The PDK used here is IHP SG13G2 with a modified .lib file: the timing, capacitance and power values were changed, while the .lef, .gds and wire RC files are unchanged. All results below are for the modified .lib, and differ from what the original PDK gives.

### config.mk
export PLATFORM = ihp-sg13g2
export DESIGN_NAME = mesh_src_port
export DESIGN_NICKNAME = d
export VERILOG_FILES = /design/src/rtl/mesh_pkg.sv /design/src/rtl/mesh_sync_fifo.sv /design/src/rtl/mesh_src_port.sv
export SDC_FILE = /design/constraint.sdc
export NUM_CORES = 1
export LEC_CHECK = 0
export BUFFER_PORTS_ARGS = -buffer_cell sg13g2_buf_2
export CAP_MARGIN = 10
export CORE_AREA = 20 20 230 233
export CTS_BUF_LIST = sg13g2_buf_4 sg13g2_buf_8
export CTS_CLUSTER_SIZE = 6
export DETAILED_ROUTE_END_ITERATION = 6
export DIE_AREA = 0 0 250 253
export LIB_FILES = /design/modified/sg13g2_stdcell_typ_1p20V_25C.lib
export PLACE_DENSITY = 0.76
export SYNTH_ARGS = -nofsm -noshare
export SYNTH_HDL_FRONTEND = slang
export SYNTH_SLANG_ARGS = --single-unit
### constraint.sdc
create_clock -name clk -period 1.5 [get_ports clk]
set_clock_uncertainty 0.05 [all_clocks]
set_input_delay 0.15 -clock clk [delete_from_list [all_inputs] [get_ports clk]]
set_output_delay 0.15 -clock clk [all_outputs]
set_load 0.05 [all_outputs]
### src/rtl/mesh_pkg.sv
// Shared mesh packet definitions: address field width, field offsets, packet struct and pack helper.
package mesh_pkg;

    localparam int ADDR_W   = 4;
    localparam int PKT_W    = 32;
    localparam int PAY_W    = PKT_W - 2*ADDR_W - 1;
    localparam int ROW_MSB  = PKT_W - 1;
    localparam int COL_MSB  = ROW_MSB - ADDR_W;
    localparam int MODE_BIT = COL_MSB - ADDR_W;

    typedef struct packed {
        logic [ADDR_W-1:0] row;
        logic [ADDR_W-1:0] col;
        logic              mode;
        logic [PAY_W-1:0]  payload;
    } packet_t;

    function automatic packet_t pack_pkt(input logic [ADDR_W-1:0] row,
                                         input logic [ADDR_W-1:0] col,
                                         input logic              mode,
                                         input logic [PAY_W-1:0]  payload);
        packet_t p;
        p.row     = row;
        p.col     = col;
        p.mode    = mode;
        p.payload = payload;
        return p;
    endfunction

endpackage

### src/rtl/mesh_sync_fifo.sv
// Synchronous FIFO with combinational head read; occupancy tracked by an explicit count register.
module mesh_sync_fifo #(
    parameter int DEPTH = 8,
    parameter int WIDTH = 32
) (
    input  logic                     clk,
    input  logic                     reset,
    input  logic                     push_i,
    input  logic                     pop_i,
    input  logic [WIDTH-1:0]         wdata_i,
    output logic [WIDTH-1:0]         rdata_o,
    output logic                     full_o,
    output logic                     empty_o,
    output logic [$clog2(DEPTH):0]   count_o
);
    localparam int PW = $clog2(DEPTH);
    localparam int CW = PW + 1;

    logic [WIDTH-1:0] mem_q [DEPTH];
    logic [PW-1:0]    wr_ptr_q, wr_ptr_d;
    logic [PW-1:0]    rd_ptr_q, rd_ptr_d;
    logic [CW-1:0]    count_q, count_d;
    logic             pop_fire;
    logic             push_fire;

    assign empty_o   = (count_q == '0);
    assign full_o    = (count_q == CW'(DEPTH));
    assign count_o   = count_q;
    assign rdata_o   = empty_o ? '0 : mem_q[rd_ptr_q];
    // A pop frees a slot in the same cycle, so a full FIFO still accepts a push alongside it.
    assign pop_fire  = pop_i && !empty_o;
    assign push_fire = push_i && (!full_o || pop_fire);

    always_comb begin
        wr_ptr_d = wr_ptr_q;
        rd_ptr_d = rd_ptr_q;
        count_d  = count_q;
        if (push_fire) wr_ptr_d = wr_ptr_q + 1'b1;
        if (pop_fire)  rd_ptr_d = rd_ptr_q + 1'b1;
        if (push_fire && !pop_fire)      count_d = count_q + 1'b1;
        else if (pop_fire && !push_fire) count_d = count_q - 1'b1;
    end

    always_ff @(posedge clk) begin
        if (reset) begin
            wr_ptr_q <= '0;
            rd_ptr_q <= '0;
            count_q  <= '0;
        end else begin
            wr_ptr_q <= wr_ptr_d;
            rd_ptr_q <= rd_ptr_d;
            count_q  <= count_d;
        end
    end

    always_ff @(posedge clk) begin
        if (push_fire) mem_q[wr_ptr_q] <= wdata_i;
    end

endmodule

### src/rtl/mesh_src_port.sv
// Terminal-side source adapter: packs requests, queues them and presents the head to the router.
// Optional destination range check enabled by defining MESH_SRC_DST_CHECK_EN.
module mesh_src_port #(
    parameter int ROWS    = 4,
    parameter int COLUMS  = 4,
    parameter int PCKG_SZ = 32,
    parameter int DEPTH   = 8,
    parameter int ADDR_W  = mesh_pkg::ADDR_W,
    parameter int CNT_W   = 8
) (
    input  logic                         clk,
    input  logic                         reset,
    input  logic                         wr_en,
    input  logic [ADDR_W-1:0]            wr_row,
    input  logic [ADDR_W-1:0]            wr_col,
    input  logic                         wr_mode,
    input  logic [PCKG_SZ-2*ADDR_W-2:0]  wr_payload,
    output logic                         full_o,
    output logic [$clog2(DEPTH):0]       count_o,
    output logic                         pndng_o,
    output logic [PCKG_SZ-1:0]           data_o,
    input  logic                         pop_i,
    output logic [CNT_W-1:0]             drop_cnt_o,
    output logic                         pop_err_o,
    output logic [CNT_W-1:0]             bad_dst_cnt_o
);
    import mesh_pkg::*;

    logic [PCKG_SZ-1:0] wdata;
    logic               empty;
    logic               dst_legal;
    logic               dst_ok;
    logic               push_req;
    logic               full_drop;
    logic               drop_evt;
    logic [CNT_W-1:0]   drop_q, drop_d;
    logic               pop_err_q, pop_err_d;

    // Row field sits at the top, then column, then mode; payload fills the rest.
    assign wdata     = {wr_row, wr_col, wr_mode, wr_payload};
    assign dst_legal = (wr_row >= ADDR_W'(1)) && (wr_row <= ADDR_W'(ROWS)) &&
                       (wr_col >= ADDR_W'(1)) && (wr_col <= ADDR_W'(COLUMS));

`ifdef MESH_SRC_DST_CHECK_EN
    logic [CNT_W-1:0] bad_q, bad_d;
    logic             bad_evt;

    assign dst_ok  = dst_legal;
    assign bad_evt = wr_en && !dst_legal;
    assign bad_d   = (bad_evt && (bad_q != '1)) ? bad_q + 1'b1 : bad_q;

    always_ff @(posedge clk) begin
        if (reset) bad_q <= '0;
        else       bad_q <= bad_d;
    end
    assign bad_dst_cnt_o = bad_q;
`else
    logic unused_dst_legal;
    assign unused_dst_legal = dst_legal;
    assign dst_ok           = 1'b1;
    assign bad_dst_cnt_o    = '0;
`endif

    assign push_req  = wr_en && dst_ok;
    assign full_drop = push_req && full_o && !(pop_i && pndng_o);
    assign drop_evt  = (wr_en && !dst_ok) || full_drop;

    always_comb begin
        drop_d    = drop_q;
        pop_err_d = pop_err_q;
        if (drop_evt && (drop_q != '1)) drop_d = drop_q + 1'b1;
        if (pop_i && !pndng_o)          pop_err_d = 1'b1;
    end

    always_ff @(posedge clk) begin
        if (reset) begin
            drop_q    <= '0;
            pop_err_q <= 1'b0;
        end else begin
            drop_q    <= drop_d;
            pop_err_q <= pop_err_d;
        end
    end

    mesh_sync_fifo #(
        .DEPTH (DEPTH),
        .WIDTH (PCKG_SZ)
    ) u_fifo (
        .clk     (clk),
        .reset   (reset),
        .push_i  (push_req),
        .pop_i   (pop_i),
        .wdata_i (wdata),
        .rdata_o (data_o),
        .full_o  (full_o),
        .empty_o (empty),
        .count_o (count_o)
    );

    assign pndng_o    = !empty;
    assign drop_cnt_o = drop_q;
    assign pop_err_o  = pop_err_q;

endmodule

### ihp-sg13g2_excerpts/config.mk
# Excerpt of ihp-sg13g2/config.mk
# The design's config.mk overrides what is set with ?=.
export DONT_USE_CELLS += \
sg13g2_lgcp_1 \
sg13g2_sighold \
sg13g2_slgcp_1 \
sg13g2_dfrbp_2
export IO_PLACER_V ?= Metal2
export IO_PLACER_H ?= Metal3
export CORE_MARGIN ?= 17.5
export PLACE_DENSITY ?= 0.65
export MIN_ROUTING_LAYER    ?= Metal2
export MAX_ROUTING_LAYER    ?= Metal5
### ihp-sg13g2_excerpts/tech.lef
# Excerpt of ihp-sg13g2/lef/sg13g2_tech.lef
LAYER Metal2
  TYPE ROUTING ;
  DIRECTION VERTICAL ;
  PITCH 0.48 ;
  WIDTH 0.20 ;
END Metal2
LAYER Metal3
  TYPE ROUTING ;
  DIRECTION HORIZONTAL ;
  PITCH 0.42 ;
  WIDTH 0.20 ;
END Metal3
LAYER Metal4
  TYPE ROUTING ;
  DIRECTION VERTICAL ;
  PITCH 0.48 ;
  WIDTH 0.20 ;
END Metal4
LAYER Metal5
  TYPE ROUTING ;
  DIRECTION HORIZONTAL ;
  PITCH 0.42 ;
  WIDTH 0.20 ;
END Metal5
# Excerpt of ihp-sg13g2/lef/sg13g2_stdcell.lef
SITE CoreSite
  CLASS CORE ;
  SIZE 0.48 BY 3.78 ;
END CoreSite
### ihp-sg13g2_excerpts/setRC.tcl
# Excerpt of ihp-sg13g2/setRC.tcl
# Resistance in kohm and capacitance in pF, per um of wire. Final timing uses extracted values instead.
set_layer_rc -layer Metal2 -resistance 2.53519E-03 -capacitance 1.69121E-04
set_layer_rc -layer Metal3 -resistance 1.54329E-03 -capacitance 1.82832E-04
set_layer_rc -layer Metal4 -resistance 6.31424E-04 -capacitance 1.66454E-04
set_layer_rc -layer Metal5 -resistance 6.84051E-04 -capacitance 8.57431E-05
set_wire_rc -signal -resistance 2.07259E-03 -capacitance 1.73072E-04
set_wire_rc -clock -resistance 2.48603E-03 -capacitance 1.44812E-04
### ihp-sg13g2_excerpts/modified/cells.lib
/* Modified .lib (not the original IHP SG13G2 values) */
/* An excerpt, not the whole library; the values are the modified ones that the flow read. Cells:
   for some kinds of gate, the type with the most instances after synthesis of run 1. Some cells of
   the worst setup path after layout of run 1 are included. Delay tables are given for some arcs of
   that path, cut to the rows and columns near its slews and loads. Of an arc's conditions, only
   those that set its delay on the path are kept. The other tables are samples, cut to their first
   index points. Everything else is left out. */
/* /design/modified/sg13g2_stdcell_typ_1p20V_25C.lib (modified) */
library (sg13g2_stdcell_typ_1p20V_25C) {
  delay_model : table_lookup;
  capacitive_load_unit (1,pf);
  leakage_power_unit : "1pW";
  time_unit : "1ns";
  voltage_unit : "1V";
  nom_voltage : 1.2;
  power_lut_template (POWER_7x7ds1) {
    variable_1 : input_transition_time;
    variable_2 : total_output_net_capacitance;
  }
  lu_table_template (TIMING_DELAY_7x7ds1) {
    variable_1 : input_net_transition;
    variable_2 : total_output_net_capacitance;
  }
  power_lut_template (passive_POWER_7x1ds1) {
    variable_1 : input_transition_time;
  }
  cell (sg13g2_a22oi_1) {
    area : 10.8486;
    cell_leakage_power : 83.319;
    pin (Y) {
      direction : "output";
      function : "!((A1*A2)+(B1*B2))";
      timing () {
        related_pin : "A2";
        timing_sense : negative_unate;
        timing_type : combinational;
        when : "(A1 * B1)";
        cell_rise (TIMING_DELAY_7x7ds1) {
          index_1 ("0.0186, 0.0966");
          index_2 ("0.001, 0.0234, 0.039");
          values ( \
            "0.0613914, 0.19217, 0.281642", \
            "0.0914372, 0.225951, 0.315976" \
          );
        }
      }
    }
    pin (A1) {
      direction : "input";
      capacitance : 0.00338293;
      rise_capacitance : 0.00335782;
      fall_capacitance : 0.00340805;
    }
    pin (A2) {
      direction : "input";
      capacitance : 0.0033743;
      rise_capacitance : 0.0034303;
      fall_capacitance : 0.00331832;
    }
    pin (B1) {
      direction : "input";
      capacitance : 0.00331128;
      rise_capacitance : 0.0034608;
      fall_capacitance : 0.00316176;
    }
    pin (B2) {
      direction : "input";
      capacitance : 0.00328678;
      rise_capacitance : 0.00335588;
      fall_capacitance : 0.00321768;
    }
  }
  cell (sg13g2_and2_1) {
    area : 9.072;
    cell_leakage_power : 53.6679;
    pin (X) {
      direction : "output";
      function : "(A*B)";
      timing () {
        related_pin : "A";
        timing_sense : positive_unate;
        timing_type : combinational;
        cell_rise (TIMING_DELAY_7x7ds1) {
          index_1 ("0.0186, 0.0966, 0.174");
          index_2 ("0.001, 0.0234, 0.039");
          values ( \
            "0.0702754, 0.143187, 0.189512", \
            "0.104396, 0.17834, 0.224584", \
            "0.126788, 0.201607, 0.248091" \
          );
        }
      }
    }
    pin (A) {
      direction : "input";
      capacitance : 0.00300022;
      rise_capacitance : 0.00300236;
      fall_capacitance : 0.00299807;
    }
    pin (B) {
      direction : "input";
      capacitance : 0.00299262;
      rise_capacitance : 0.00305561;
      fall_capacitance : 0.00292963;
    }
  }
  cell (sg13g2_buf_1) {
    area : 7.2576;
    cell_leakage_power : 68.3965;
    pin (X) {
      direction : "output";
      function : "A";
      internal_power () {
        related_pin : "A";
        rise_power (POWER_7x7ds1) {
          index_1 ("0.0186, 0.0966, 0.174");
          index_2 ("0.001, 0.0234");
          values ( \
            "0.00525727, 0.00563447", \
            "0.00500761, 0.00531678", \
            "0.00504256, 0.00526936" \
          );
        }
      }
    }
    pin (A) {
      direction : "input";
      capacitance : 0.00235393;
      rise_capacitance : 0.00238444;
      fall_capacitance : 0.00232341;
    }
  }
  cell (sg13g2_buf_2) {
    area : 9.072;
    pin (X) {
      direction : "output";
      function : "A";
      timing () {
        related_pin : "A";
        timing_sense : positive_unate;
        timing_type : combinational;
        cell_rise (TIMING_DELAY_7x7ds1) {
          index_1 ("0.0186, 0.0966");
          index_2 ("0.0468, 0.078");
          values ( \
            "0.0921275, 0.124076", \
            "0.120248, 0.152161" \
          );
        }
      }
    }
    pin (A) {
      direction : "input";
      capacitance : 0.00272403;
      rise_capacitance : 0.00276952;
      fall_capacitance : 0.00267854;
    }
  }
  cell (sg13g2_dfrbpq_1) {
    area : 48.9888;
    cell_leakage_power : 428.833;
    pin (Q) {
      direction : "output";
      function : "IQ";
      timing () {
        related_pin : "CLK";
        timing_sense : non_unate;
        timing_type : rising_edge;
        cell_rise (TIMING_DELAY_7x7ds1) {
          index_1 ("0.0186, 0.0966");
          index_2 ("0.001, 0.0234");
          values ( \
            "0.179759, 0.254789", \
            "0.222965, 0.298657" \
          );
        }
      }
    }
    pin (CLK) {
      direction : "input";
      capacitance : 0.00299125;
      rise_capacitance : 0.0032069;
      fall_capacitance : 0.00273967;
      internal_power () {
        rise_power (passive_POWER_7x1ds1) {
          index_1 ("0.0186, 0.0966");
          values ( \
            "0.00662808, 0.0063963" \
          );
        }
      }
    }
    pin (D) {
      direction : "input";
      capacitance : 0.00153319;
      rise_capacitance : 0.00152229;
      fall_capacitance : 0.0015441;
    }
    pin (RESET_B) {
      direction : "input";
      capacitance : 0.00549359;
      rise_capacitance : 0.00550432;
      fall_capacitance : 0.00548465;
    }
    ff (IQ,IQN) {
      clear : "RESET_B'";
      clocked_on : "CLK";
      next_state : "D";
    }
  }
  cell (sg13g2_inv_1) {
    area : 5.4432;
    cell_leakage_power : 34.6518;
    pin (Y) {
      direction : "output";
      function : "!(A)";
      timing () {
        related_pin : "A";
        timing_sense : negative_unate;
        timing_type : combinational;
        cell_fall (TIMING_DELAY_7x7ds1) {
          index_1 ("0.0966, 0.174, 0.3294");
          index_2 ("0.001, 0.0234, 0.039");
          values ( \
            "0.0313505, 0.0931015, 0.122831", \
            "0.0398214, 0.119997, 0.154976", \
            "0.0505348, 0.160244, 0.205367" \
          );
        }
      }
    }
    pin (A) {
      direction : "input";
      capacitance : 0.00395708;
      rise_capacitance : 0.0040285;
      fall_capacitance : 0.00388568;
    }
  }
  cell (sg13g2_mux2_1) {
    area : 18.144;
    cell_leakage_power : 98.5356;
    pin (X) {
      direction : "output";
      function : "(!S*A0)+(S*A1)";
      internal_power () {
        related_pin : "S";
        rise_power (POWER_7x7ds1) {
          index_1 ("0.0186, 0.0966");
          index_2 ("0.001, 0.0234, 0.039");
          values ( \
            "0.00762449, 0.00794419, 0.00796729", \
            "0.00754776, 0.00785125, 0.00790031" \
          );
        }
      }
    }
    pin (A0) {
      direction : "input";
      capacitance : 0.0040318;
      rise_capacitance : 0.00409336;
      fall_capacitance : 0.00397022;
    }
    pin (A1) {
      direction : "input";
      capacitance : 0.00418268;
      rise_capacitance : 0.00424401;
      fall_capacitance : 0.00412136;
    }
    pin (S) {
      direction : "input";
      capacitance : 0.00732295;
      rise_capacitance : 0.00739006;
      fall_capacitance : 0.00725584;
    }
  }
  cell (sg13g2_mux4_1) {
    area : 38.1024;
    pin (X) {
      direction : "output";
      function : "(A0*(!S0*!S1))+(A1*(S0*!S1))+(A2*(!S0*S1))+(A3*(S0*S1))";
      timing () {
        related_pin : "S0";
        timing_sense : negative_unate;
        timing_type : combinational;
        when : "(A2 * !A3 * S1)";
        cell_fall (TIMING_DELAY_7x7ds1) {
          index_1 ("0.0186, 0.0966");
          index_2 ("0.001, 0.0234, 0.039");
          values ( \
            "0.130539, 0.184772, 0.211723", \
            "0.157067, 0.211205, 0.238229" \
          );
        }
      }
    }
    pin (A0) {
      direction : "input";
      capacitance : 0.00403448;
      rise_capacitance : 0.00409753;
      fall_capacitance : 0.00397143;
    }
    pin (A1) {
      direction : "input";
      capacitance : 0.00400162;
      rise_capacitance : 0.0040608;
      fall_capacitance : 0.00394246;
    }
    pin (A2) {
      direction : "input";
      capacitance : 0.00403252;
      rise_capacitance : 0.00409306;
      fall_capacitance : 0.00397198;
    }
    pin (A3) {
      direction : "input";
      capacitance : 0.00412207;
      rise_capacitance : 0.00418092;
      fall_capacitance : 0.00406322;
    }
    pin (S0) {
      direction : "input";
      capacitance : 0.0119607;
      rise_capacitance : 0.0142545;
      fall_capacitance : 0.009667;
    }
    pin (S1) {
      direction : "input";
      capacitance : 0.00727617;
      rise_capacitance : 0.00735628;
      fall_capacitance : 0.00719606;
    }
  }
  cell (sg13g2_nand4_1) {
    area : 10.8864;
    cell_leakage_power : 53.1116;
    pin (Y) {
      direction : "output";
      function : "!(A*B*C*D)";
      timing () {
        related_pin : "A";
        timing_sense : negative_unate;
        timing_type : combinational;
        cell_rise (TIMING_DELAY_7x7ds1) {
          index_1 ("0.0186, 0.0966");
          index_2 ("0.001, 0.0234, 0.039");
          values ( \
            "0.0171703, 0.057174, 0.0844131", \
            "0.0330909, 0.0844187, 0.11248" \
          );
        }
      }
    }
    pin (A) {
      direction : "input";
      capacitance : 0.00304329;
      rise_capacitance : 0.00307662;
      fall_capacitance : 0.00300995;
    }
    pin (B) {
      direction : "input";
      capacitance : 0.00319096;
      rise_capacitance : 0.0032934;
      fall_capacitance : 0.00308851;
    }
    pin (C) {
      direction : "input";
      capacitance : 0.00321081;
      rise_capacitance : 0.00332673;
      fall_capacitance : 0.0030949;
    }
    pin (D) {
      direction : "input";
      capacitance : 0.0031793;
      rise_capacitance : 0.00330855;
      fall_capacitance : 0.00305007;
    }
  }
  cell (sg13g2_nor2_1) {
    area : 7.2576;
    cell_leakage_power : 64.6803;
    pin (Y) {
      direction : "output";
      function : "!(A+B)";
      timing () {
        related_pin : "A";
        timing_sense : negative_unate;
        timing_type : combinational;
        cell_rise (TIMING_DELAY_7x7ds1) {
          index_1 ("0.0186, 0.0966");
          index_2 ("0.001, 0.0234, 0.039");
          values ( \
            "0.0339778, 0.140063, 0.212784", \
            "0.0531446, 0.165272, 0.238238" \
          );
        }
      }
    }
    pin (A) {
      direction : "input";
      capacitance : 0.00291905;
      rise_capacitance : 0.00289169;
      fall_capacitance : 0.00294641;
    }
    pin (B) {
      direction : "input";
      capacitance : 0.0028023;
      rise_capacitance : 0.00287306;
      fall_capacitance : 0.00273153;
    }
  }
  cell (sg13g2_o21ai_1) {
    area : 9.072;
    cell_leakage_power : 101.312;
    pin (Y) {
      direction : "output";
      function : "!((A1+A2)*B1)";
      timing () {
        related_pin : "A1";
        timing_sense : negative_unate;
        timing_type : combinational;
        cell_rise (TIMING_DELAY_7x7ds1) {
          index_1 ("0.0186, 0.0966, 0.174");
          index_2 ("0.001, 0.0234, 0.039");
          values ( \
            "0.0675099, 0.225863, 0.334294", \
            "0.0963018, 0.258592, 0.367309", \
            "0.115023, 0.286603, 0.395717" \
          );
        }
      }
    }
    pin (A1) {
      direction : "input";
      capacitance : 0.00472017;
      rise_capacitance : 0.00484985;
      fall_capacitance : 0.00459049;
    }
    pin (A2) {
      direction : "input";
      capacitance : 0.00467684;
      rise_capacitance : 0.00493856;
      fall_capacitance : 0.00441512;
    }
    pin (B1) {
      direction : "input";
      capacitance : 0.00449348;
      rise_capacitance : 0.00461947;
      fall_capacitance : 0.0043675;
    }
  }
  cell (sg13g2_or3_1) {
    area : 12.7008;
    cell_leakage_power : 69.4961;
    pin (X) {
      direction : "output";
      function : "(A+B+C)";
      timing () {
        related_pin : "A";
        timing_sense : positive_unate;
        timing_type : combinational;
        cell_rise (TIMING_DELAY_7x7ds1) {
          index_1 ("0.0186, 0.0966");
          index_2 ("0.001, 0.0234, 0.039");
          values ( \
            "0.045835, 0.0938599, 0.124894", \
            "0.0748638, 0.123169, 0.154174" \
          );
        }
      }
    }
    pin (A) {
      direction : "input";
      capacitance : 0.00267206;
      rise_capacitance : 0.00268295;
      fall_capacitance : 0.00266117;
    }
    pin (B) {
      direction : "input";
      capacitance : 0.00260346;
      rise_capacitance : 0.00264131;
      fall_capacitance : 0.00256561;
    }
    pin (C) {
      direction : "input";
      capacitance : 0.00247517;
      rise_capacitance : 0.00257437;
      fall_capacitance : 0.00237598;
    }
  }
  cell (sg13g2_tiehi) {
    area : 7.2576;
    cell_leakage_power : 27.8717;
    pin (L_HI) {
      direction : "output";
      function : "1";
    }
  }
  cell (sg13g2_xor2_1) {
    area : 14.5152;
    cell_leakage_power : 88.7122;
    pin (X) {
      direction : "output";
      function : "(A^B)";
      timing () {
        related_pin : "A";
        timing_sense : non_unate;
        timing_type : combinational;
        cell_rise (TIMING_DELAY_7x7ds1) {
          index_1 ("0.0186, 0.0966, 0.174");
          index_2 ("0.001, 0.0234, 0.039");
          values ( \
            "0.0434574, 0.141094, 0.207964", \
            "0.0646313, 0.165588, 0.232676", \
            "0.077589, 0.186206, 0.253856" \
          );
        }
      }
    }
    pin (A) {
      direction : "input";
      capacitance : 0.00580272;
      rise_capacitance : 0.00587179;
      fall_capacitance : 0.00573365;
    }
    pin (B) {
      direction : "input";
      capacitance : 0.00518697;
      rise_capacitance : 0.00526894;
      fall_capacitance : 0.00510499;
    }
  }
}
# results with the modified .lib
Use of the excerpt's cells after synthesis of run 1
{ "synth_cells_by_type": {"columns": ["lib_cell", "count", "area_um2"], "rows": [
  ["dfrbpq_1", 278, 13618.9],
  ["mux2_1", 259, 4699.3],
  ["mux4_1", 64, 2438.6],
  ["buf_1", 51, 370.1],
  ["inv_1", 39, 212.3],
  ["a22oi_1", 32, 347.2],
  ["buf_2", 16, 145.2],
  ["nor2_1", 14, 101.6],
  ["nand4_1", 7, 76.2],
  ["o21ai_1", 7, 63.5],
  ["and2_1", 6, 54.4],
  ["xor2_1", 3, 43.5],
  ["or3_1", 3, 38.1],
  ["tiehi", 1, 7.3],
  ["types not in the excerpt (23)", 102, 1622.1],
  ["all cells", 882, 23838.2]
]} }

Worst setup path after layout of run 1, arc by arc
Extracted parasitics: loads include the wires, and delays are computed at the effective capacitance, not at the whole load.
{ "layout_launch": {"path_type": "register to output", "launch_clock_arrival_ns": 0.2042} }
{ "layout_path_arcs": {"columns": ["lib_cell", "arc", "edges", "input_wire_delay_ns", "in_slew_ns", "output_load_pF", "cell_delay_ns", "t_out_ns"], "rows": [
  ["dfrbpq_1", "CLK -> Q", "rise -> rise", 0.0000, 0.0209, 0.0216, 0.2498, 0.4540],
  ["buf_4", "A -> X", "rise -> rise", 0.0003, 0.1089, 0.0707, 0.1269, 0.5812],
  ["buf_2", "A -> X", "rise -> rise", 0.0013, 0.0631, 0.0611, 0.1222, 0.7048],
  ["buf_8", "A -> X", "rise -> rise", 0.0011, 0.0955, 0.1354, 0.1050, 0.8108],
  ["mux4_1", "S0 -> X", "rise -> fall", 0.0015, 0.0590, 0.0044, 0.1526, 0.9649],
  ["a22oi_1", "A2 -> Y", "fall -> rise", 0.0000, 0.0281, 0.0095, 0.1147, 1.0796],
  ["inv_1", "A -> Y", "rise -> fall", 0.0001, 0.1152, 0.0031, 0.0396, 1.1194],
  ["buf_2", "A -> X", "fall -> fall", 0.0000, 0.0263, 0.0543, 0.0974, 1.2168]
]} }
{ "layout_path_end": {"arrival_ns": 1.2182, "t_required_ns": 1.3000, "setup_slack_ns": 0.0818} }

# results with the modified .lib
==> impl_metrics.json, run 1 <==
{
  "cts.clk_slew.worst_paths_ps": 20,
  "end_kind": "primary output",
  "crit_path_start_kind": "flip-flop",
  "synth_cell_type_count": 37,
  "fp.dieArea_um2": 63250,
  "setup_viol": 0,
  "grt_pass1_vias": 8308,
  "fin_cells": 1297,
  "start_util": 0.5467,
  "ir_drop_v": 0.006448,
  "power_density_nw_per_um2": 504.7,
  "synth_xor_area_frac": 0.002436,
  "yosys.area.top_type": "dfrbpq_1",
  "placed_cells": 1234,
  "drive_gt1_frac": 0.1557,
  "worstHoldPathType": "in -> reg",
  "wl_metal2_um": 21600,
  "routed_wl_um": 38830,
  "pin_count": 91,
  "period_minus_slack_ps": 1418,
  "numCtsBuffers": 56,
  "power.leakage_nw": 626.1,
  "finalHoldViolations": 0,
  "syn_area_per_cell_um2": 27.03,
  "tightest_slew_ps": 261.5,
  "die_h_um": 253,
  "antenna_left": 0,
  "final_cell_mix": "tiehi, dfrbpq_1, mux2_1",
  "maxCapViolCount": 0,
  "wl_per_cell_um": 29.94,
  "drv_fanout": 0,
  "synth_mux_area_frac": 0.2994,
  "taps": 0,
  "cts_max_level": 3,
  "globalplace.congestion": 0.5019,
  "cts_tree": "done",
  "outcome": "complete, no violations",
  "crit_path_frequent_cell": "buf_2",
  "core-area_um2": 43610,
  "grt_pass1_wl_um": 60180,
  "rsz0062_at_grt": "false",
  "ys_seq_area_frac": 0.5713,
  "synth-compound-area-share": 0.02370,
  "n_antenna_cell": 0,
  "clock_sinks": 278,
  "netlist_area_um2": 23840,
  "wl_metal4_um": 182,
  "required_ps": 1300,
  "cts.path.max_buffers": 3,
  "holdBufCountCts": 0,
  "cp_cell_sequence": "buf_4 -> buf_2 -> buf_8 -> mux4_1 -> a22oi_1 -> inv_1 -> buf_2",
  "grt_util_all_layers": 0.08155,
  "fin_setup_tns_ps": 0,
  "slowest_stage": "dfrbpq_1",
  "grt-ovfl-total": 0,
  "synth_ff_type": "dfrbpq_1",
  "num_rows": 55,
  "ys_warn_count": 1,
  "clk_latency_ps": 210,
  "fin_crit_sh": 0.9454,
  "antenna_found_initial": 0,
  "yosys.area_share.simple": 0.03151,
  "die_x_um": 250,
  "relSlewSlack": 0.8957,
  "layout_commonest_cell": "tiehi",
  "nFillCells": 2001,
  "detail_route.first_pass.iterations": 4,
  "num_vias": 7412,
  "drtIter0Drc": 335,
  "drc": 0,
  "cts_root_buf": "buf_8",
  "drv_slew": 0,
  "metal3WireLength_um": 17050,
  "fin_ws_ps": 81.85,
  "slowest_delay_ps": 250,
  "synth_comb_area_leader": "multiplexers",
  "nets": 1333,
  "port_buffers": 82,
  "max_freq_ghz": 0.7051,
  "hpwl_um": 28630,
  "netlist_instances": 882,
  "ys_top_cells_by_area": "dfrbpq_1, mux2_1, mux4_1",
  "synth.ff_latch_count": 278,
  "grt_max_degree": 9,
  "cp_max_fo": 8,
  "syn2layout_area_growth_pct": 15.28,
  "dp_slack_ps": 174.3,
  "arrival_ps": 1220,
  "crit_type": "reg -> out",
  "post_drt_via_cell_ratio": 5.715,
  "synth_top_area_frac": 0.5713
}
==> worst max-delay path: cells and delay by family, from the launching register on <==
kind	cells	cell delay, ps
compound gates	1	110
buf+inv	5	490
flops	1	250
mux	1	150
==> final timing paths <==
kind / from / endpoint / slack [ps] / cells after the start
worst min register to register: u_fifo.mem_q[0][1]$_DFFE_PP_ / u_fifo.mem_q[0][1]$_DFFE_PP_ / 270 / 1
worst max-delay path: flip-flop / data_o[17] / 80 / 7
worst max register to register: u_fifo.count_o[3]$_SDFFE_PP0P_ / u_fifo.mem_q[5][13]$_DFFE_PP_ / 190 / 7
worst min-delay path: reset / drop_cnt_o[6]$_SDFFE_PP0P_ / 40 / 2
==> final cells by class <==
type / instances / area, µm² / share of cell area
Multi-Input combinational cell: 455 / 8515 / 0.3099
Timing Repair Buffer: 180 / 1695 / 0.06167
Tie cell: 286 / 2076 / 0.07553
Sequential cell: 278 / 13620 / 0.4956
Inverter: 40 / 219.5 / 0.007989
Clock inverter: 1 / 10.89 / 0.0003961
Clock buffer: 57 / 1344 / 0.04892
==> synthesized netlist by cell type (all sizes together) (4+ instances only) <==
library cell	number
nor2b	5
mux2	259
a22oi	32
dfrbpq	278
inv	40
a21oi	11
nor2	15
nor3	13
nand2b	4
mux4	64
o21ai	7
nor4	6
buf	107
nand2	5
nand3	6
and2	6
nand4	7
==> routing by layer <==
layer | vias up | GRT usage | share of wire
Metal1 | 4027 | - | -
Metal2 | 3342 | 0.2012 | 0.56
Metal3 | 43 | 0.1315 | 0.44
Metal4 | 0 | 0.0001358 | 0.0047
Metal5 | - | 0 | 0
==> state kept, by name, summed over array words and instances, names as in the netlist, named ones only <==
register         cells
drop_cnt_o           8
pop_err_o            1
u_fifo.count_o       4
u_fifo.rd_ptr_q      3
u_fifo.wr_ptr_q      3
u_fifo.mem_q       256
==> power by group <==
group	internal (mW)	total (mW)	switching, mW
logic	0.968	1.94	0.971
clock network	2.58	4.61	2.03
registers	6.86	7.32	0.456
==> through the flow <==
stage	hold WS (ps)	instance area, µm²	util	power [mW]
2_1_floorplan	251.8	25900	-	8.798
3_3_place_gp	244.2	26020	0.5967	9.213
3_5_place_dp	244.8	26020	0.5967	9.265
4_1_cts	11.06	27390	0.6281	13.92
5_1_grt	17.96	27480	0.6302	14.43
6_report	35.46	27480	0.6302	13.87
==> cells by family (layout without fill, tap and decap cells) <==
kind of cell,Yosys count,in the layout
AO/OA/AOI/OAI,54,54
XOR/XNOR,4,4
buffers and inverters,147,278
flip-flops,278,278
multiplexers,323,323
other,2,286
AND/OR/NAND/NOR,74,74
==> what timing repair did <==
action                                  4_1_cts  5_1_grt
pin swaps                                     2        6
setup buffers                                 1        4
endpoints found under the setup margin       21       19
resized for setup                             3       11
(Power assumes the default switching activity.)
==> inputs of run 2 (changes only) <==
CELL_PAD_IN_SITES_DETAIL_PLACEMENT = 1   (was not set)
CELL_PAD_IN_SITES_GLOBAL_PLACEMENT = 1   (was not set)
PLACE_DENSITY = not set   (was 0.76)
PLACE_DENSITY_LB_ADDON = 0.1   (was not set)
# results with the modified .lib
==> run 2 against run 1 <==
Against the previous run:
- routed wire length up 4.8%
- first-iteration DRC count decreased by 12%
- sequential share of layout area down 0.17 points
- die area unchanged
- highest routed layer unchanged
- combinational power about the same
- worst setup slack improved by 18 ps
- cell area up 0.36%
- fmax rose by 1.3%
- critical endpoint is now data_o[14]
- global-route usage up 0.29 points
==> impl_metrics.json, run 2 (synthesis gave the netlist of run 1 again) <==
{
  "setup_viol": 0,
  "grt-ovfl-total": 0,
  "dp_slack_ps": 61.38,
  "largest-register": "u_fifo.mem_q",
  "n_antenna_cell": 0,
  "cts_max_level": 3,
  "die_h_um": 253,
  "layout_commonest_cell": "tiehi",
  "reg2regPathDepth": 4,
  "clock_sinks": 278,
  "r2r_setup_slack_ps": 110,
  "p_int_mw": 10.41,
  "port_buffers": 82,
  "power_density_nw_per_um2": 503.7,
  "outcome": "complete, no violations",
  "swShare": 0.2509,
  "fin_cells": 1297,
  "slowest_stage": "dfrbpq_1",
  "required_ps": 1300,
  "p_comb_frac": 0.140,
  "end_kind": "primary output",
  "drv_fanout": 0,
  "worstHoldPathType": "in -> reg",
  "slowest_delay_ps": 220,
  "drtIter0Drc": 296,
  "grt_pass1_wl_um": 62600,
  "period_minus_slack_ps": 1400,
  "p_total_mw": 13.89,
  "antenna_left": 0,
  "antenna_found_initial": 0,
  "drive_gt1_frac": 0.1627,
  "hpwl_um": 30390,
  "arrival_ps": 1200,
  "num_rows": 55,
  "taps": 0,
  "grt_pass1_vias": 8676,
  "maxCapViolCount": 0,
  "hold_slack_ps": 32.74,
  "grt_util_all_layers": 0.08446,
  "ir_drop_v": 0.005258,
  "power.leakage_nw": 566.4,
  "crit_type": "reg -> out",
  "numCtsBuffers": 56,
  "crit_buf_inv": 4,
  "grt_max_degree": 9,
  "relSlewSlack": 0.7467,
  "tightest_slew_ps": 635.2,
  "path_delay_family": "buffers and inverters",
  "fin_util": 0.6325,
  "post_drt_via_cell_ratio": 5.769,
  "p_sw_mw": 3.487,
  "fp.dieArea_um2": 63250,
  "syn2layout_area_growth_pct": 15.69,
  "drc": 0,
  "routed_wl_um": 40680,
  "largest_register_ffs": 256,
  "cts.path.max_buffers": 3,
  "crit_path_start_kind": "flip-flop",
  "cts.clk_slew.worst_paths_ps": 20,
  "wl_per_cell_um": 31.37,
  "nets": 1333,
  "regToRegEndpoint": "u_fifo.mem_q[7][27]$_DFFE_PP_",
  "rr_startpoint": "u_fifo.wr_ptr_q[0]$_SDFFE_PP0P_",
  "detail_route.first_pass.iterations": 4,
  "final_cell_mix": "tiehi, dfrbpq_1, mux2_1",
  "core-area_um2": 43610,
  "placed_cells": 1235,
  "cp_cell_sequence": "buf_2 -> buf_4 -> mux4_1 -> a22oi_1 -> inv_1 -> buf_2",
  "drv_slew": 0,
  "clk_latency_ps": 200,
  "hp-start": "reset",
  "fin_crit_sh": 0.9331,
  "clock_power_share": 0.333,
  "cts_root_buf": "buf_8",
  "num_vias": 7483,
  "cp_max_fo": 8,
  "max_freq_ghz": 0.7144,
  "hold_end": "drop_cnt_o[6]$_SDFFE_PP0P_",
  "die_x_um": 250,
  "fin_ws_ps": 100.3,
  "power.share.sequential": 0.527,
  "start_util": 0.5467,
  "cts_tree": "done",
  "globalplace.congestion": 0.4998,
  "min_path_cells": 2,
  "finalHoldViolations": 0,
  "pin_count": 91,
  "crit_path_frequent_cell": "buf_2",
  "rsz0062_at_grt": "true"
}
-- run 2: stage by stage --
stage                     area [µm²]  TNS, ps
after CTS                      27530        0
after global routing           27580   -13.75
after detailed placement       26120        0
final                          27580        0
after floorplan                25900        0
after global placement         26120        0
-- run 2: final cells by class --
type                       count  area, µm²
clock buffer                  57       1344
clock inverter                 1      10.89
fill                        2440      16030
inverter                      40      219.5
multi-input combinational    455       8515
sequential                   278      13620
tie                          286       2076
timing repair buffer         180       1791
-- run 2: worst reg2reg max path: cells and delay by family (launching register included) --
kind                   cells  stage delay, ps
AND/OR/NAND/NOR            2             540
buffers and inverters      1             230
multiplexers               1             140
flip-flops                 1             300
-- run 2: worst max path at each step --
stage	slack, ps	start	end	cells past startpoint
after global placement	70	u_fifo.count_o[0]$_SDFFE_PP0P_	data_o[4]	8
after global routing	-10	flip-flop	data_o[14]	6
after detailed placement	60	u_fifo.count_o[0]$_SDFFE_PP0P_	data_o[4]	8
final	100	flip-flop	data_o[14]	6
after floorplan	100	u_fifo.count_o[0]$_SDFFE_PP0P_	data_o[30]	8
after CTS	3	u_fifo.count_o[3]$_SDFFE_PP0P_	data_o[14]	9
-- run 2: routing by layer --
metal | vias to the layer above | wire length (µm) | GRT usage
Metal2 | 3432 | 22220 | 0.2049
Metal5 | - | 0 | 0
Metal3 | 43 | 18200 | 0.1390
Metal4 | 0 | 258 | 0
Metal1 | 4008 | - | -
-- run 2: what timing repair did --
action,in CTS,in global routing
resized for setup,5,14
endpoints found under the setup margin,24,17
pin swaps,4,3
gates cloned,0,0
endpoints found under the hold margin,0,0
setup buffers,4,0
hold buffers,0,0
-- run 2: power groups by stage --
stage               Clock, mW  Sequential, mW  Combinational [mW]
finish                   4.63            7.33                1.94
global route             4.97            7.42                2.10
CTS                      4.68            7.34                1.94
detailed placement          0            7.37                1.92
global placement            0            7.34                1.87
floorplan                   0            7.22                1.58
==> inputs of run 3 (changes only) <==
CORE_AREA = 18 18 228 231   (was 20 20 230 233)
DIE_AREA = 0 0 246 249   (was 0 0 250 253)
MAX_ROUTING_LAYER = Metal4   (was not set)
# results with the modified .lib
==> run 3 against run 2 <==
Against the previous run:
- first-iteration DRC count decreased by 20%
- critical path depth is 2 higher
- non-clock buffer count grew 4
- die area is 3.2% lower
- global-route usage rose by 3.6 points
- critical endpoint is now data_o[22]
- largest cell class unchanged
==> impl_metrics.json, run 3 (synthesis gave the netlist of run 1 again) <==
{
  "drv_fanout": 0,
  "antenna_left": 0,
  "drc": 0,
  "maxCapViolCount": 0,
  "grt-ovfl-total": 0,
  "clock_sinks": 278,
  "ir_drop_v": 0.01018,
  "die_h_um": 249,
  "port_buffers": 82,
  "tightest_slew_ps": 259.5,
  "fin_crit_sh": 0.9235,
  "setup_viol": 0,
  "worstHoldPathType": "in -> reg",
  "power_density_nw_per_um2": 503.1,
  "required_ps": 1300,
  "placed_cells": 1236,
  "drtIter0Drc": 238,
  "p_sw_mw": 3.445,
  "fin_cells": 1301,
  "min_path_cells": 2,
  "clock_power_share": 0.332,
  "relSlewSlack": 0.8965,
  "hp-start": "reset",
  "cts_max_level": 3,
  "grt_max_degree": 9,
  "nFillCells": 2480,
  "final_cell_mix": "tiehi, dfrbpq_1, mux2_1",
  "cp_cell_sequence": "nor4_2 -> buf_2 -> inv_2 -> and2_2 -> buf_1 -> a22oi_1 -> inv_1 -> buf_2",
  "end_kind": "primary output",
  "gr-usage-metal3": 0.1353,
  "grt_pass1_vias": 8698,
  "crit_path_start_kind": "flip-flop",
  "cts.clk_slew.worst_paths_ps": 20,
  "power.leakage_nw": 590.1,
  "start_util": 0.5369,
  "globalplace.congestion": 0.6084,
  "seqCellArea_um2": 13620,
  "pin_count": 91,
  "holdBufCountCts": 0,
  "clk_latency_ps": 200,
  "n_antenna_cell": 0,
  "cts_root_buf": "buf_8",
  "post_drt_via_cell_ratio": 5.759,
  "top_usage_layer": "Metal2",
  "crit_path_frequent_cell": "buf_2",
  "cp_max_fo": 6,
  "period_minus_slack_ps": 1385,
  "grt_pass1_wl_um": 62410,
  "wl_per_cell_um": 30.77,
  "r2r_setup_slack_ps": 140,
  "rsz0062_at_grt": "true",
  "slowest_stage": "dfrbpq_1",
  "reg2regPathDepth": 7,
  "slowest_delay_ps": 220,
  "taps": 0,
  "regToRegEndpoint": "u_fifo.mem_q[5][26]$_DFFE_PP_",
  "path_delay_family": "buffers and inverters",
  "cts_tree": "done",
  "rr_startpoint": "u_fifo.count_o[3]$_SDFFE_PP0P_",
  "syn2layout_area_growth_pct": 15.63,
  "fin_util": 0.6208,
  "drv_slew": 0,
  "arrival_ps": 1190,
  "largest_register_ffs": 256,
  "grtUsagemetal4": 0,
  "outcome": "complete, no violations",
  "layout_commonest_cell": "tiehi",
  "nets": 1337,
  "fp.dieArea_um2": 61250,
  "hold_end": "drop_cnt_o[6]$_SDFFE_PP0P_",
  "p_comb_frac": 0.141,
  "crit_type": "reg -> out",
  "antenna_found_initial": 0,
  "die_x_um": 246,
  "largest-register": "u_fifo.mem_q",
  "drive_gt1_frac": 0.1583,
  "numCtsBuffers": 56,
  "worst-path-stages": 8,
  "core-area_um2": 44400,
  "p_int_mw": 10.42,
  "num_rows": 56,
  "max_freq_ghz": 0.7219,
  "use_metal2": 0.2216,
  "num_vias": 7492,
  "swShare": 0.2484,
  "fin_setup_tns_ps": 0,
  "power.share.sequential": 0.528,
  "multiInputGateArea_um2": 8515,
  "hpwl_um": 29790,
  "routed_wl_um": 40040,
  "crit_buf_inv": 5,
  "detail_route.first_pass.iterations": 4,
  "cts.path.max_buffers": 3,
  "grt_util_all_layers": 0.1204,
  "finalHoldViolations": 0
}
## run 3: cell types whose count changed in the layout (fill, tap and decap cells not counted), sizes merged
cell,before,now
buf,237,241
## run 3: final cells by class
| class | instances | area share |
|---|---|---|
| multi-input cells | 455 | 0.3089 |
| clock buffers | 57 | 0.04877 |
| tie cells | 286 | 0.07530 |
| inverters | 40 | 0.007964 |
| flip-flops and latches | 278 | 0.4941 |
| repair buffers | 184 | 0.06457 |
| clock inverters | 1 | 0.0003949 |
## run 3: metrics by stage
step / area, µm² / hold slack, ps / setup WS [ps] / power, mW
floorplan: 25900 / 251.8 / 102.1 / 8.798
global placement: 26090 / 238.2 / 126.2 / 9.233
detailed placement: 26090 / 240.9 / 36.64 / 9.290
CTS: 27560 / 15.13 / 36.74 / 13.95
global route: 27570 / 9.752 / -1.518 / 14.46
finish: 27570 / 32.33 / 114.7 / 13.87
## run 3: worst max-delay path by stage
stage	end	slack [ps]	start
2_1_floorplan	data_o[30]	100	u_fifo.count_o[0]$_SDFFE_PP0P_
3_3_place_gp	data_o[6]	130	u_fifo.count_o[0]$_SDFFE_PP0P_
3_5_place_dp	data_o[8]	40	u_fifo.count_o[0]$_SDFFE_PP0P_
4_1_cts	data_o[10]	40	flip-flop
5_1_grt	data_o[22]	-2	u_fifo.count_o[2]$_SDFFE_PP0P_
6_report	data_o[22]	110	u_fifo.count_o[2]$_SDFFE_PP0P_
## run 3: power groups by stage
stage	Sequential, mW	Clock [mW]	Combinational (mW)
after floorplan	7.22	0	1.58
after global placement	7.34	0	1.90
after detailed placement	7.36	0	1.93
after CTS	7.33	4.66	1.97
after global routing	7.40	4.94	2.11
final	7.32	4.60	1.95
## run 3: timing repair
item	4_1_cts	5_1_grt
endpoints found under the hold margin	0	0
pin swaps	2	3
setup buffers	8	0
setup endpoints to repair	31	26
gates resized for setup	2	6
## run 3: layer usage
metal   up-vias  routed length, µm
Metal5        -                  0
Metal3       45              17410
Metal1     4029                  -
Metal4        0                278
Metal2     3418              22350
